$ cat src/rtl/cpu_ctrl_pkg.sv
// rtl/cpu_ctrl_pkg.sv - shared encodings for the multi-cycle RV32I sequencer
package cpu_ctrl_pkg;

    typedef enum logic [2:0] {
        ST_FETCH     = 3'd0,
        ST_DECODE    = 3'd1,
        ST_EXECUTE   = 3'd2,
        ST_MEMORY    = 3'd3,
        ST_WRITEBACK = 3'd4,
        ST_TRAP      = 3'd5
    } state_t;

    typedef enum logic [3:0] {
        CLS_R,
        CLS_I,
        CLS_LOAD,
        CLS_STORE,
        CLS_BRANCH,
        CLS_JALR,
        CLS_JAL,
        CLS_AUIPC,
        CLS_LUI,
        CLS_ILLEGAL
    } instr_class_t;

    localparam logic [6:0] OP_R      = 7'b0110011;
    localparam logic [6:0] OP_I      = 7'b0010011;
    localparam logic [6:0] OP_LOAD   = 7'b0000011;
    localparam logic [6:0] OP_STORE  = 7'b0100011;
    localparam logic [6:0] OP_BRANCH = 7'b1100011;
    localparam logic [6:0] OP_JALR   = 7'b1100111;
    localparam logic [6:0] OP_JAL    = 7'b1101111;
    localparam logic [6:0] OP_AUIPC  = 7'b0010111;
    localparam logic [6:0] OP_LUI    = 7'b0110111;

    localparam logic [1:0] PC_PLUS4  = 2'd0;
    localparam logic [1:0] PC_TARGET = 2'd1;
    localparam logic [1:0] PC_JALR   = 2'd2;

    function automatic instr_class_t decode_class(input logic [6:0] op);
        case (op)
            OP_R:      return CLS_R;
            OP_I:      return CLS_I;
            OP_LOAD:   return CLS_LOAD;
            OP_STORE:  return CLS_STORE;
            OP_BRANCH: return CLS_BRANCH;
            OP_JALR:   return CLS_JALR;
            OP_JAL:    return CLS_JAL;
            OP_AUIPC:  return CLS_AUIPC;
            OP_LUI:    return CLS_LUI;
            default:   return CLS_ILLEGAL;
        endcase
    endfunction

endpackage

$ cat src/rtl/perf_counters.sv
// rtl/perf_counters.sv - wrapping cycle and retired-instruction counters
module perf_counters #(
    parameter int CNT_WIDTH = 32
) (
    input  logic                 clock,
    input  logic                 reset,
    input  logic                 count_en,
    input  logic                 retire,
    output logic [CNT_WIDTH-1:0] cycle_count,
    output logic [CNT_WIDTH-1:0] instret_count
);

    // Both counters wrap naturally and hold while count_en is low (trapped core).
    always_ff @(posedge clock) begin
        if (reset) begin
            cycle_count   <= '0;
            instret_count <= '0;
        end else if (count_en) begin
            cycle_count <= cycle_count + CNT_WIDTH'(1);
            if (retire) begin
                instret_count <= instret_count + CNT_WIDTH'(1);
            end
        end
    end

endmodule

$ cat src/rtl/multicycle_ctrl.sv
// rtl/multicycle_ctrl.sv - multi-cycle RV32I sequencer FSM with bus timeout; PERF_COUNTERS_EN adds perf counters
module multicycle_ctrl
    import cpu_ctrl_pkg::*;
#(
    parameter int MEM_TIMEOUT = 16,
    parameter int CNT_WIDTH   = 32
) (
    input  logic                 clock,
    input  logic                 reset,
    input  logic [6:0]           opcode,
    input  logic                 dec_write_enable,
    input  logic                 dec_branch,
    input  logic                 branch_taken,
    input  logic                 imem_ready,
    input  logic                 dmem_ready,
    output logic                 imem_req,
    output logic                 ir_load,
    output logic                 dmem_req,
    output logic                 dmem_rw,
    output logic                 regfile_we,
    output logic                 pc_write,
    output logic [1:0]           pc_sel,
    output logic [2:0]           state,
    output logic                 illegal_instr,
    output logic                 bus_error,
    output logic [CNT_WIDTH-1:0] cycle_count,
    output logic [CNT_WIDTH-1:0] instret_count
);

    // The wait counter only has to count up to MEM_TIMEOUT-1.
    localparam int WAIT_W = (MEM_TIMEOUT > 1) ? $clog2(MEM_TIMEOUT) : 1;

    state_t             state_q;
    state_t             state_next;
    instr_class_t       cls_q;
    logic               we_q;
    logic               br_q;
    logic [WAIT_W-1:0]  wait_q;
    logic               waiting;
    logic               timeout_hit;
    logic               set_illegal;
    logic               set_bus_err;
    logic               illegal_q;
    logic               bus_err_q;

    assign state         = state_q;
    assign illegal_instr = illegal_q;
    assign bus_error     = bus_err_q;

    assign waiting = ((state_q == ST_FETCH)  && !imem_ready) ||
                     ((state_q == ST_MEMORY) && !dmem_ready);

    // Trap on the MEM_TIMEOUT-th consecutive cycle without ready; ready in that cycle still wins.
    generate
        if (MEM_TIMEOUT != 0) begin : g_timeout
            assign timeout_hit = (wait_q == WAIT_W'(MEM_TIMEOUT - 1));
        end else begin : g_no_timeout
            assign timeout_hit = 1'b0;
        end
    endgenerate

    // State register.
    always_ff @(posedge clock) begin
        if (reset) begin
            state_q <= ST_FETCH;
        end else begin
            state_q <= state_next;
        end
    end

    // Latch instruction class and decoder flags while the IR is decoded.
    always_ff @(posedge clock) begin
        if (reset) begin
            cls_q <= CLS_R;
            we_q  <= 1'b0;
            br_q  <= 1'b0;
        end else if (state_q == ST_DECODE) begin
            cls_q <= decode_class(opcode);
            we_q  <= dec_write_enable;
            br_q  <= dec_branch;
        end
    end

    // Wait counter restarts on every state change and counts cycles stalled on ready.
    always_ff @(posedge clock) begin
        if (reset) begin
            wait_q <= '0;
        end else if (state_next != state_q) begin
            wait_q <= '0;
        end else if (waiting) begin
            wait_q <= wait_q + WAIT_W'(1);
        end
    end

    // Sticky trap causes, cleared only by reset.
    always_ff @(posedge clock) begin
        if (reset) begin
            illegal_q <= 1'b0;
            bus_err_q <= 1'b0;
        end else begin
            if (set_illegal) begin
                illegal_q <= 1'b1;
            end
            if (set_bus_err) begin
                bus_err_q <= 1'b1;
            end
        end
    end

    // Next-state and strobe decode; everything is held low while reset is asserted.
    always_comb begin
        state_next  = state_q;
        imem_req    = 1'b0;
        ir_load     = 1'b0;
        dmem_req    = 1'b0;
        dmem_rw     = 1'b0;
        regfile_we  = 1'b0;
        pc_write    = 1'b0;
        pc_sel      = PC_PLUS4;
        set_illegal = 1'b0;
        set_bus_err = 1'b0;
        if (!reset) begin
            case (state_q)
                ST_FETCH: begin
                    imem_req = 1'b1;
                    if (imem_ready) begin
                        ir_load    = 1'b1;
                        state_next = ST_DECODE;
                    end else if (timeout_hit) begin
                        set_bus_err = 1'b1;
                        state_next  = ST_TRAP;
                    end
                end
                ST_DECODE: begin
                    if (decode_class(opcode) == CLS_ILLEGAL) begin
                        set_illegal = 1'b1;
                        state_next  = ST_TRAP;
                    end else begin
                        state_next = ST_EXECUTE;
                    end
                end
                ST_EXECUTE: begin
                    case (cls_q)
                        CLS_LOAD, CLS_STORE: state_next = ST_MEMORY;
                        CLS_BRANCH: begin
                            // Take the target only when the decoder also flags a branch.
                            pc_write   = 1'b1;
                            pc_sel     = (branch_taken && br_q) ? PC_TARGET : PC_PLUS4;
                            state_next = ST_FETCH;
                        end
                        default: state_next = ST_WRITEBACK;
                    endcase
                end
                ST_MEMORY: begin
                    dmem_req = 1'b1;
                    dmem_rw  = (cls_q == CLS_STORE);
                    if (dmem_ready) begin
                        if (cls_q == CLS_STORE) begin
                            pc_write   = 1'b1;
                            state_next = ST_FETCH;
                        end else begin
                            state_next = ST_WRITEBACK;
                        end
                    end else if (timeout_hit) begin
                        set_bus_err = 1'b1;
                        state_next  = ST_TRAP;
                    end
                end
                ST_WRITEBACK: begin
                    regfile_we = we_q;
                    pc_write   = 1'b1;
                    case (cls_q)
                        CLS_JAL:  pc_sel = PC_TARGET;
                        CLS_JALR: pc_sel = PC_JALR;
                        default:  pc_sel = PC_PLUS4;
                    endcase
                    state_next = ST_FETCH;
                end
                ST_TRAP: state_next = ST_TRAP;
                default: state_next = ST_TRAP;
            endcase
        end
    end

`ifdef PERF_COUNTERS_EN
    // Every retire coincides with the PC update strobe.
    perf_counters #(
        .CNT_WIDTH (CNT_WIDTH)
    ) u_perf_counters (
        .clock         (clock),
        .reset         (reset),
        .count_en      (state_q != ST_TRAP),
        .retire        (pc_write),
        .cycle_count   (cycle_count),
        .instret_count (instret_count)
    );
`else
    assign cycle_count   = '0;
    assign instret_count = '0;
`endif

endmodule

$ cat config.mk
export PLATFORM = asap7
export DESIGN_NAME = multicycle_ctrl
export DESIGN_NICKNAME = d
export VERILOG_FILES = /design/src/rtl/cpu_ctrl_pkg.sv /design/src/rtl/perf_counters.sv /design/src/rtl/multicycle_ctrl.sv
export SDC_FILE = /design/constraint.sdc
export NUM_CORES = 1
export LEC_CHECK = 0
export ABC_AREA = 1
export BUFFER_PORTS_ARGS = -buffer_cell BUFx2_ASAP7_75t_R
export CAP_MARGIN = 20
export CORE_MARGIN = 1.5
export CORE_UTILIZATION = 49
export CORNER = TC
export CTS_BUF_LIST = BUFx8_ASAP7_75t_R
export CTS_CLUSTER_DIAMETER = 8
export DETAILED_ROUTE_END_ITERATION = 10
export PLACE_DENSITY = 0.83
export RECOVER_POWER = 50
export SLEW_MARGIN = 15
export SYNTH_ARGS = -nofsm -noshare
export SYNTH_HDL_FRONTEND = slang
export SYNTH_HIERARCHICAL = 1
export SYNTH_MINIMUM_KEEP_SIZE = 0
export SYNTH_SLANG_ARGS = --single-unit
$ cat constraint.sdc
# times in ps, capacitances in fF
create_clock -name clock -period 390 [get_ports clock]
set_clock_uncertainty 5 [all_clocks]
set_input_delay 19.5 -clock clock [delete_from_list [all_inputs] [get_ports clock]]
set_output_delay 19.5 -clock clock [all_outputs]
set_load 2 [all_outputs]
==> impl_metrics.csv, run 1 <==
group,metric,value,unit
route,drtIter0Drc,7,
timing,setup_viol,0,
synthesis,synth-xor-area-share,0.02022,
synthesis,yosysSeqAreaShare,0.1838,
timing,rsz0062_at_grt,"false",
setup_path,reg2reg_depth,9,
placed_design,gp_congestion,0.5470,
setup_path,critical_path_class,"flip-flop to flip-flop",
synthesis,yosysTopAreaCellShare,0.2022,
synthesis,avgSynthCellArea,0.1044,sq um
route,dr.pass1.iters,3,
global_route,grt_pass1_vias,1505,
hold_path,min-delay-start,"reset",
timing,max_freq,2938,MHz
timing,slew-limit-headroom,0.6334,
cells_and_area,nets,271,
setup_path,setup.worst_path.start_class,"flip-flop",
setup_path,r2r_slack,50,ps
global_route,grt_usage,0.05322,
cts,cts_sinks,15,
route,drc,0,
cts,cts-root-buf,"BUFx8",
synthesis,ys_types,32,
setup_path,reg2reg_from,"state[0]",
synthesis,synthCells,228,
route,wire_per_inst,1.425,um
cells_and_area,drive_gt1_frac,0.2891,
cts,cts_buffers,3,
timing,min_period,340.4,ps
floorplanning,num_io_pins,91,
synthesis,synth_top_area_cell,"BUFx2",
timing,worst_slew_pin_slew,117.3,ps
timing,hold_viol,0,
cells_and_area,regArea,4.374,sq um
cts,postCtsSetupBuffers,0,
floorplanning,die_w,9.968,um
floorplanning,fp.dieH,9.968,um
setup_path,endpoint_kind,"flip-flop",
power,p_per_area,5603,mW/mm^2
setup_path,startpoint,"state[0]",
setup_path,cp_max_fo,8,
route,via_per_inst,5.118,
cells_and_area,num-fill-cells,286,
floorplanning,core_area,46.66,sq um
synthesis,synth_comb_area_leader,"simple AND/OR/NAND/NOR gates",
timing,finalMaxSlewViolations,0,
synthesis,synth.area.top_cells,"BUFx2 (20%), DFFHQNx1 (18%), NAND2x1 (7.0%)",
global_route,grt_overflow_total,0,
cells_and_area,multiInputGateArea,12.74,sq um
cts,htree_num_levels,1,
cts,clkTransAtPathRegs,13,ps
hold_path,holdPathStages,2,
timing,post-route-period-util,0.8728,
synthesis,synth_area,23.80,sq um
synthesis,ys_seq_elements,15,
setup_path,rr_endpoint,"wait_q[1]",
floorplanning,start_util,0.5100,
cells_and_area,final_util,0.5438,
cts,cts_buffer_depth,2,
power,p_leak,18.94,nW
timing,hold_ws,0.3232,ps
setup_path,required,418,ps
synthesis,synth_fa_ha_area_frac,0,
cells_and_area,stdcell_count,306,
global_route,grt_pass1_wl,681,um
synthesis,yosys_warnings,32,
setup_path,critPathArrivalTime,368,ps
placed_design,portBuffers,26,
global_route,grt_max_degree,17,
placed_design,dp.cells,300,
cells_and_area,area_growth,6.616,%
floorplanning,fp-row-count,25,
synthesis,synth_compound_area_frac,0.1673,
hold_path,hold_end,"state[2]",
timing,finalSetupTns,0,ps
power,ir_drop,0.001738,V
cts,clk_latency,44,ps
cells_and_area,n_antenna_cell,0,
route,antenna_left,0,
floorplanning,dieArea,99.36,sq um
placed_design,dpl.hpwl,392.1,um
route,drt_wl_total,436,um
cts,cts_tree,"done",
hold_path,min_path_type,"input pin to flip-flop",
job,cap_violations,0,
route,vias,1566,
status,status,"finished, final reports clean",
synthesis,synthSimpleGateAreaFrac,0.3560,
[placed cells by master, fill, tap and decap left out, types with 4 or more instances in the layout]
cell type,count
DFFHQNx1,15
AO21x1,6
NOR2x1,16
AND3x1,10
OAI21x1,11
BUFx2,28
AND2x2,6
INVx1,23
OA21x2,10
NOR3x1,4
TIELOx1,64
NAND2x2,5
NOR2x2,9
AOI21x1,5
AND4x1,4
NAND2x1,19
[Yosys cell counts]
cell      instances
OAI21x1          11
AND3x1            8
DFFHQNx1         15
NOR2x1           15
AND4x1            4
BUFx6f            1
AO22x1            1
TIELOx1           1
AND3x4            1
OA211x2           2
XOR2x2            2
INVx2             2
NAND2x2           5
NAND3x2           1
OR3x1             1
NOR3x1            4
INVx3             5
AND2x2            6
NOR2x2           10
AND3x2            1
OA21x2           10
BUFx2            66
NAND3x1           1
NAND2x1          19
AO21x1            6
XNOR2x2           1
OR2x2             1
AOI21x1           5
AOI221x1          1
INVx4             2
INVx1            19
OR4x1             1
[critical path, stage by stage (launching register included)]
cell,delay (ps)
DFFHQNx1,73
INVx1,35
AND3x1,56
INVx4,23
NOR3x1,29
AOI21x1,22
OR2x2,31
NAND2x2,15
NAND3x2,23
NOR2x2,13
[timing repair]
action / CTS / global route
gates resized for setup: 0 / 0
hold buffers: 2 / 0
hold endpoints to repair: 2 / 0
setup endpoints to repair: 0 / 0
[state kept, by name, summed over array words and instances, names as in the netlist]
register / flops
bus_error: 1
wait_q: 4
cls_q: 4
br_q: 1
illegal_instr: 1
state: 3
we_q: 1
[how the worst max path moves through the flow]
| stage | endpoint | slack, ps | cells after the start |
|---|---|---|---|
| 2_1_floorplan | wait_q[0] | 85 | 10 |
| 3_3_place_gp | wait_q[0] | 66 | 9 |
| 3_5_place_dp | wait_q[1] | 68 | 9 |
| 4_1_cts | wait_q[1] | 72 | 9 |
| 5_1_grt | wait_q[1] | 37 | 9 |
| 6_report | wait_q[1] | 50 | 9 |
[area by class of cell]
type                            count  area share
Clock buffer                        3     0.02069
Inverter                           28     0.05460
Tie cell                           64      0.1103
Clock inverter                      1    0.001724
Tap cell                           50     0.05747
Timing Repair Buffer               28     0.08046
Multi-Input combinational cell    117      0.5023
Sequential cell                    15      0.1724
[routing by layer]
layer	global-route usage	wire length, um	vias up
M1	-	-	646
M2	0.1051	148	731
M3	0.09287	182	132
M4	0.02898	57	55
M5	0.03635	48	2
M6	0	0	0
M7	0	0	-
[metrics by stage]
| step | total power [mW] | worst slack [ps] | instance area, sq um |
|---|---|---|---|
| after floorplan | 0.1054 | 85.43 | 26.55 |
| after CTS | 0.1433 | 72.30 | 25.66 |
| after detailed placement | 0.1018 | 67.87 | 24.95 |
| after global placement | 0.1015 | 65.72 | 24.95 |
| after global routing | 0.1471 | 36.74 | 25.37 |
| final | 0.1421 | 49.62 | 25.37 |
[where the power goes]
part	switching, mW	internal, mW
clock network	0.0153	0.0266
registers	0.00331	0.0499
logic	0.0319	0.0151
[logic make-up (layout without fill, tap and decap cells)]
| family | count (synthesis) | count (layout) |
|---|---|---|
| flops | 15 | 15 |
| other cells | 1 | 64 |
| buf+inv | 95 | 60 |
| simple gates | 78 | 78 |
| xor+xnor | 3 | 3 |
| compound gates | 36 | 36 |
(Power assumes the default switching activity.)
==> inputs of run 2 (changes only) <==
--- a/config.mk
+++ b/config.mk
@@ -8,7 +8,7 @@
 export ABC_AREA = 1
 export BUFFER_PORTS_ARGS = -buffer_cell BUFx2_ASAP7_75t_R
 export CAP_MARGIN = 20
-export CORE_MARGIN = 1.5
+export CORE_ASPECT_RATIO = 1.25
 export CORE_UTILIZATION = 49
 export CORNER = TC
 export CTS_BUF_LIST = BUFx8_ASAP7_75t_R
==> run 2 against run 1 <==
Register-to-register slack better by 2 ps. Global-route usage is 0.94 points higher. Combinational power about the same. Critical path type unchanged. Largest cell class unchanged.
==> impl_metrics.csv, run 2 (same netlist as run 1, synthesis figures left out) <==
group,metric,value,unit
status,status,"finished, final reports clean",
placed_design,dpl.hpwl,351.1,um
timing,rsz0062_at_grt,"false",
power,p_leak,18.94,nW
cts,clk_latency,43,ps
floorplanning,num_io_pins,91,
route,via_per_inst,4.929,
setup_path,required,418,ps
power,ir_drop,0.001332,V
route,drt_wl_total,394,um
floorplanning,die_w,8.232,um
setup_path,critPathArrivalTime,366,ps
floorplanning,fp.dieH,9.790,um
setup_path,critical_path_class,"flip-flop to flip-flop",
timing,finalMaxSlewViolations,0,
timing,setup_viol,0,
cts,cts_buffer_depth,2,
floorplanning,core_area,46.54,sq um
cells_and_area,final_common_cell,"TIELOx1",
cts,htree_num_levels,1,
floorplanning,dieArea,80.59,sq um
timing,hold_viol,0,
global_route,grt_usage,0.06267,
global_route,grt_overflow_total,0,
placed_design,gp_congestion,0.4853,
timing,max_freq,2959,MHz
hold_path,min_path_type,"input pin to flip-flop",
floorplanning,start_util,0.5113,
power,total_power,0.1420,mW
job,cap_violations,0,
cells_and_area,nets,271,
route,dr.pass1.iters,2,
global_route,grt_max_degree,17,
cells_and_area,area_growth,7.351,%
setup_path,cp_max_fo,8,
route,wire_per_inst,1.263,um
timing,finalSetupTns,0,ps
timing,worst_slew_pin_slew,115.1,ps
global_route,grt_pass1_vias,1654,
global_route,grt_pass1_wl,663,um
cells_and_area,final_cell_mix,"TIELOx1 (64), BUFx2 (28), INVx1 (23)",
route,drtIter0Drc,12,
route,drc,0,
route,antenna_left,0,
route,vias,1538,
timing,min_period,337.9,ps
timing,post-route-period-util,0.8664,
cells_and_area,drive_gt1_frac,0.2891,
cts,clkTransAtPathRegs,13,ps
power,p_per_area,5558,mW/mm^2
cts,cts_tree,"done",
cells_and_area,n_antenna_cell,0,
setup_path,endpoint_kind,"flip-flop",
floorplanning,fp-row-count,28,
cts,postCtsSetupBuffers,0,
setup_path,setup.worst_path.start_class,"flip-flop",
placed_design,portBuffers,26,
cts,cts_sinks,15,
cts,cts_buffers,3,
timing,slew-limit-headroom,0.6404,
cts,cts-root-buf,"BUFx8",
-- run 2: cell counts in the layout (fill, tap and decap cells not counted) --
No cell type changed its count.
-- run 2: repair_timing --
action | 4_1_cts | 5_1_grt
resized for setup | 0 | 0
hold buffers | 2 | 0
endpoints found under the hold margin | 2 | 0
-- run 2: layer usage --
layer | vias to the layer above | share of wire | wire length, um | global-route usage
M7 | - | 0 | 0 | 0
M5 | 0 | 0.091 | 36 | 0.03987
M6 | 0 | 0 | 0 | 0
M4 | 49 | 0.14 | 54 | 0.03573
M2 | 730 | 0.29 | 113 | 0.1030
M3 | 113 | 0.48 | 190 | 0.1288
M1 | 646 | - | - | -
-- run 2: layout make-up --
type / instances / area (sq um)
Fill cell: 291 / 21.00
Tap cell: 56 / 1.633
Clock buffer: 3 / 0.5249
Inverter: 28 / 1.385
Clock inverter: 1 / 0.04374
Timing Repair Buffer: 28 / 2.041
Sequential cell: 15 / 4.374
Tie cell: 64 / 2.799
Multi-Input combinational cell: 117 / 12.74
-- run 2: report_power, final --
part / switching, mW / internal, mW
clock: 0.0154 / 0.0266
combinational: 0.0317 / 0.0151
sequential: 0.00323 / 0.0499
-- run 2: worst paths after layout --
check	slack, ps	startpoint	depth (start not counted)	end
min reg2reg	63	bus_error	2	bus_error
min	0.6	reset	2	state[0]
max reg2reg	52	state[0]	9	wait_q[1]
max	52	state[0]	9	wait_q[1]
-- run 2: through the flow --
| stage | setup WS (ps) | hold WS [ps] | cells | area, sq um | util |
|---|---|---|---|---|---|
| after floorplan | 85.43 | 25.34 | 291 | 26.55 | - |
| after detailed placement | 68.30 | 42.29 | 306 | 25.12 | 0.5398 |
| after global routing | 37.41 | 2.854 | 312 | 25.54 | 0.5489 |
| after global placement | 66.18 | 41.82 | 306 | 25.12 | 0.5398 |
| final | 52.09 | 0.6320 | 312 | 25.54 | 0.5489 |
| after CTS | 72.69 | 1.055 | 312 | 25.84 | 0.5551 |
-- run 2: critical path, cell delays in order, from the launching register on --
cell and delay [ps]:
DFFHQNx1 74, INVx1 34, AND3x1 56, INVx4 23, NOR3x1 29, AOI21x1 22
OR2x2 31, NAND2x2 14, NAND3x2 22, NOR2x2 13
==> inputs of run 3 (changes only) <==
--- a/config.mk
+++ b/config.mk
@@ -6,15 +6,15 @@
 export NUM_CORES = 1
 export LEC_CHECK = 0
 export ABC_AREA = 1
-export BUFFER_PORTS_ARGS = -buffer_cell BUFx2_ASAP7_75t_R
 export CAP_MARGIN = 20
 export CORE_ASPECT_RATIO = 1.25
-export CORE_UTILIZATION = 49
+export CORE_UTILIZATION = 65
 export CORNER = TC
 export CTS_BUF_LIST = BUFx8_ASAP7_75t_R
 export CTS_CLUSTER_DIAMETER = 8
 export DETAILED_ROUTE_END_ITERATION = 10
-export PLACE_DENSITY = 0.83
+export DONT_BUFFER_PORTS = 1
+export PLACE_DENSITY = 0.84
 export RECOVER_POWER = 50
 export SLEW_MARGIN = 15
 export SYNTH_ARGS = -nofsm -noshare
==> run 3 against run 2 <==
Global-route usage up 1.0 points. Sequential power about the same. Cell count down 9.3%. First-iteration DRC count rose to 3.1 times the previous value. Clock power down 2%. Register-to-register slack about the same. Total power down 3.1%. Die area down 19%. Combinational power down 8.1%. Fmax up 0.43%. Worst hold slack better by 4.9 ps. Largest power group unchanged.
==> impl_metrics.csv, run 3 (same netlist as run 1, synthesis figures left out) <==
group,metric,value,unit
global_route,grt_pass1_vias,1549,
route,dr.pass1.iters,2,
job,cap_violations,0,
cts,htree_num_levels,1,
route,wire_per_inst,1.350,um
timing,post-route-period-util,0.8627,
placed_design,dpl.hpwl,338.7,um
setup_path,critical_path_class,"flip-flop to flip-flop",
cts,cts_buffer_depth,2,
timing,setup_viol,0,
floorplanning,num_io_pins,91,
floorplanning,start_util,0.6869,
route,vias,1516,
cells_and_area,stdcell_count,283,
status,status,"finished, final reports clean",
power,ir_drop,0.003623,V
cts,cts_tree,"done",
global_route,grt_pass1_wl,625,um
setup_path,required,424,ps
timing,worst_slew_pin_slew,115.0,ps
cts,cts_resized,0,
timing,rsz0062_at_grt,"false",
cts,cts_sinks,15,
timing,hold_viol,0,
placed_design,portBuffers,0,
cells_and_area,design_area,23.79,sq um
floorplanning,die_w,7.411,um
global_route,grt_max_degree,17,
power,p_leak,17.01,nW
cts,postCtsSetupBuffers,0,
cells_and_area,nets,250,
floorplanning,dieArea,64.95,sq um
hold_path,min_path_type,"input pin to flip-flop",
cells_and_area,n_antenna_cell,0,
setup_path,cp_max_fo,7,
power,p_per_area,5780,mW/mm^2
setup_path,critPathArrivalTime,370,ps
setup_path,endpoint_kind,"flip-flop",
cells_and_area,drive_gt1_frac,0.2298,
route,drc,0,
cells_and_area,final_util,0.6869,
timing,finalMaxSlewViolations,0,
route,via_per_inst,5.357,
timing,min_period,336.5,ps
route,drtIter0Drc,37,
timing,max_freq,2972,MHz
global_route,grt_usage,0.07285,
floorplanning,fp.dieH,8.764,um
power,total_power,0.1375,mW
cells_and_area,area_growth,-0.001681,%
timing,slew-limit-headroom,0.6406,
setup_path,setup.worst_path.start_class,"flip-flop",
cts,cts-root-buf,"BUFx8",
placed_design,dpl_cell_area,22.99,sq um
cells_and_area,final_cell_mix,"TIELOx1 (64), INVx1 (23), NAND2x1 (20)",
timing,finalSetupTns,0,ps
cts,cts_buffers,3,
placed_design,gp_congestion,0.4899,
placed_design,dp.cells,272,
route,antenna_left,0,
global_route,grt_overflow_total,0,
floorplanning,core_area,34.64,sq um
cts,clk_latency,43,ps
floorplanning,fp-row-count,24,
cts,clkTransAtPathRegs,13,ps
cells_and_area,num-fill-cells,218,
route,drt_wl_total,382,um
cts,hold_buffers,7,
cells_and_area,final_common_cell,"TIELOx1",
==> run 3: worst paths after layout <==
| check | from | to | slack (ps) | cells past startpoint |
|---|---|---|---|---|
| setup reg to reg | state[2] | wait_q[3] | 54 | 11 |
| hold reg to reg | cls_q[3] | cls_q[3] | 70 | 1 |
| setup / recovery | state[2] | wait_q[3] | 54 | 11 |
| hold / removal | opcode[3] | cls_q[1] | 6 | 4 |
==> run 3: power breakdown <==
group / internal (mW) / switching [mW] / leakage (nW)
Clock: 0.0265 / 0.0148 / 0.742
Combinational: 0.0133 / 0.0298 / 12.9
Sequential: 0.0499 / 0.00316 / 3.35
Total: 0.0898 / 0.0477 / 17.0
==> run 3: layout make-up <==
cell class | instances | area (sq um) | area share
tie | 64 | 2.799 | 0.1176
inverter | 28 | 1.385 | 0.05821
clock inverter | 1 | 0.04374 | 0.001838
tap | 48 | 1.400 | 0.05882
clock buffer | 3 | 0.5249 | 0.02206
sequential | 15 | 4.374 | 0.1838
timing repair buffer | 7 | 0.5103 | 0.02145
multi-input combinational | 117 | 12.76 | 0.5362
==> run 3: layer usage <==
metal | global-route usage | vias up | routed length, um
M5 | 0.04615 | 0 | 34
M3 | 0.1491 | 124 | 184
M7 | 0 | - | 0
M2 | 0.1218 | 739 | 114
M4 | 0.03896 | 49 | 48
M1 | - | 604 | -
M6 | 0 | 0 | 0
==> run 3: per-stage QoR <==
stage / hold slack (ps) / setup WS (ps)
after CTS: 5.778 / 67.42
after global placement: 13.10 / 66.54
after global routing: 7.580 / 40.45
after detailed placement: 13.12 / 63.66
after floorplan: 25.34 / 85.43
final: 5.551 / 53.53
==> run 3: critical path, stage by stage, from the launching register on <==
cell,delay (ps)
DFFHQNx1,74
INVx1,48
NOR2x2,31
NAND2x1,22
OAI21x1,13
NOR2x1,14
NAND2x1,12
AOI21x1,22
OR2x2,29
NAND2x2,11
NAND3x2,32
NOR2x2,15
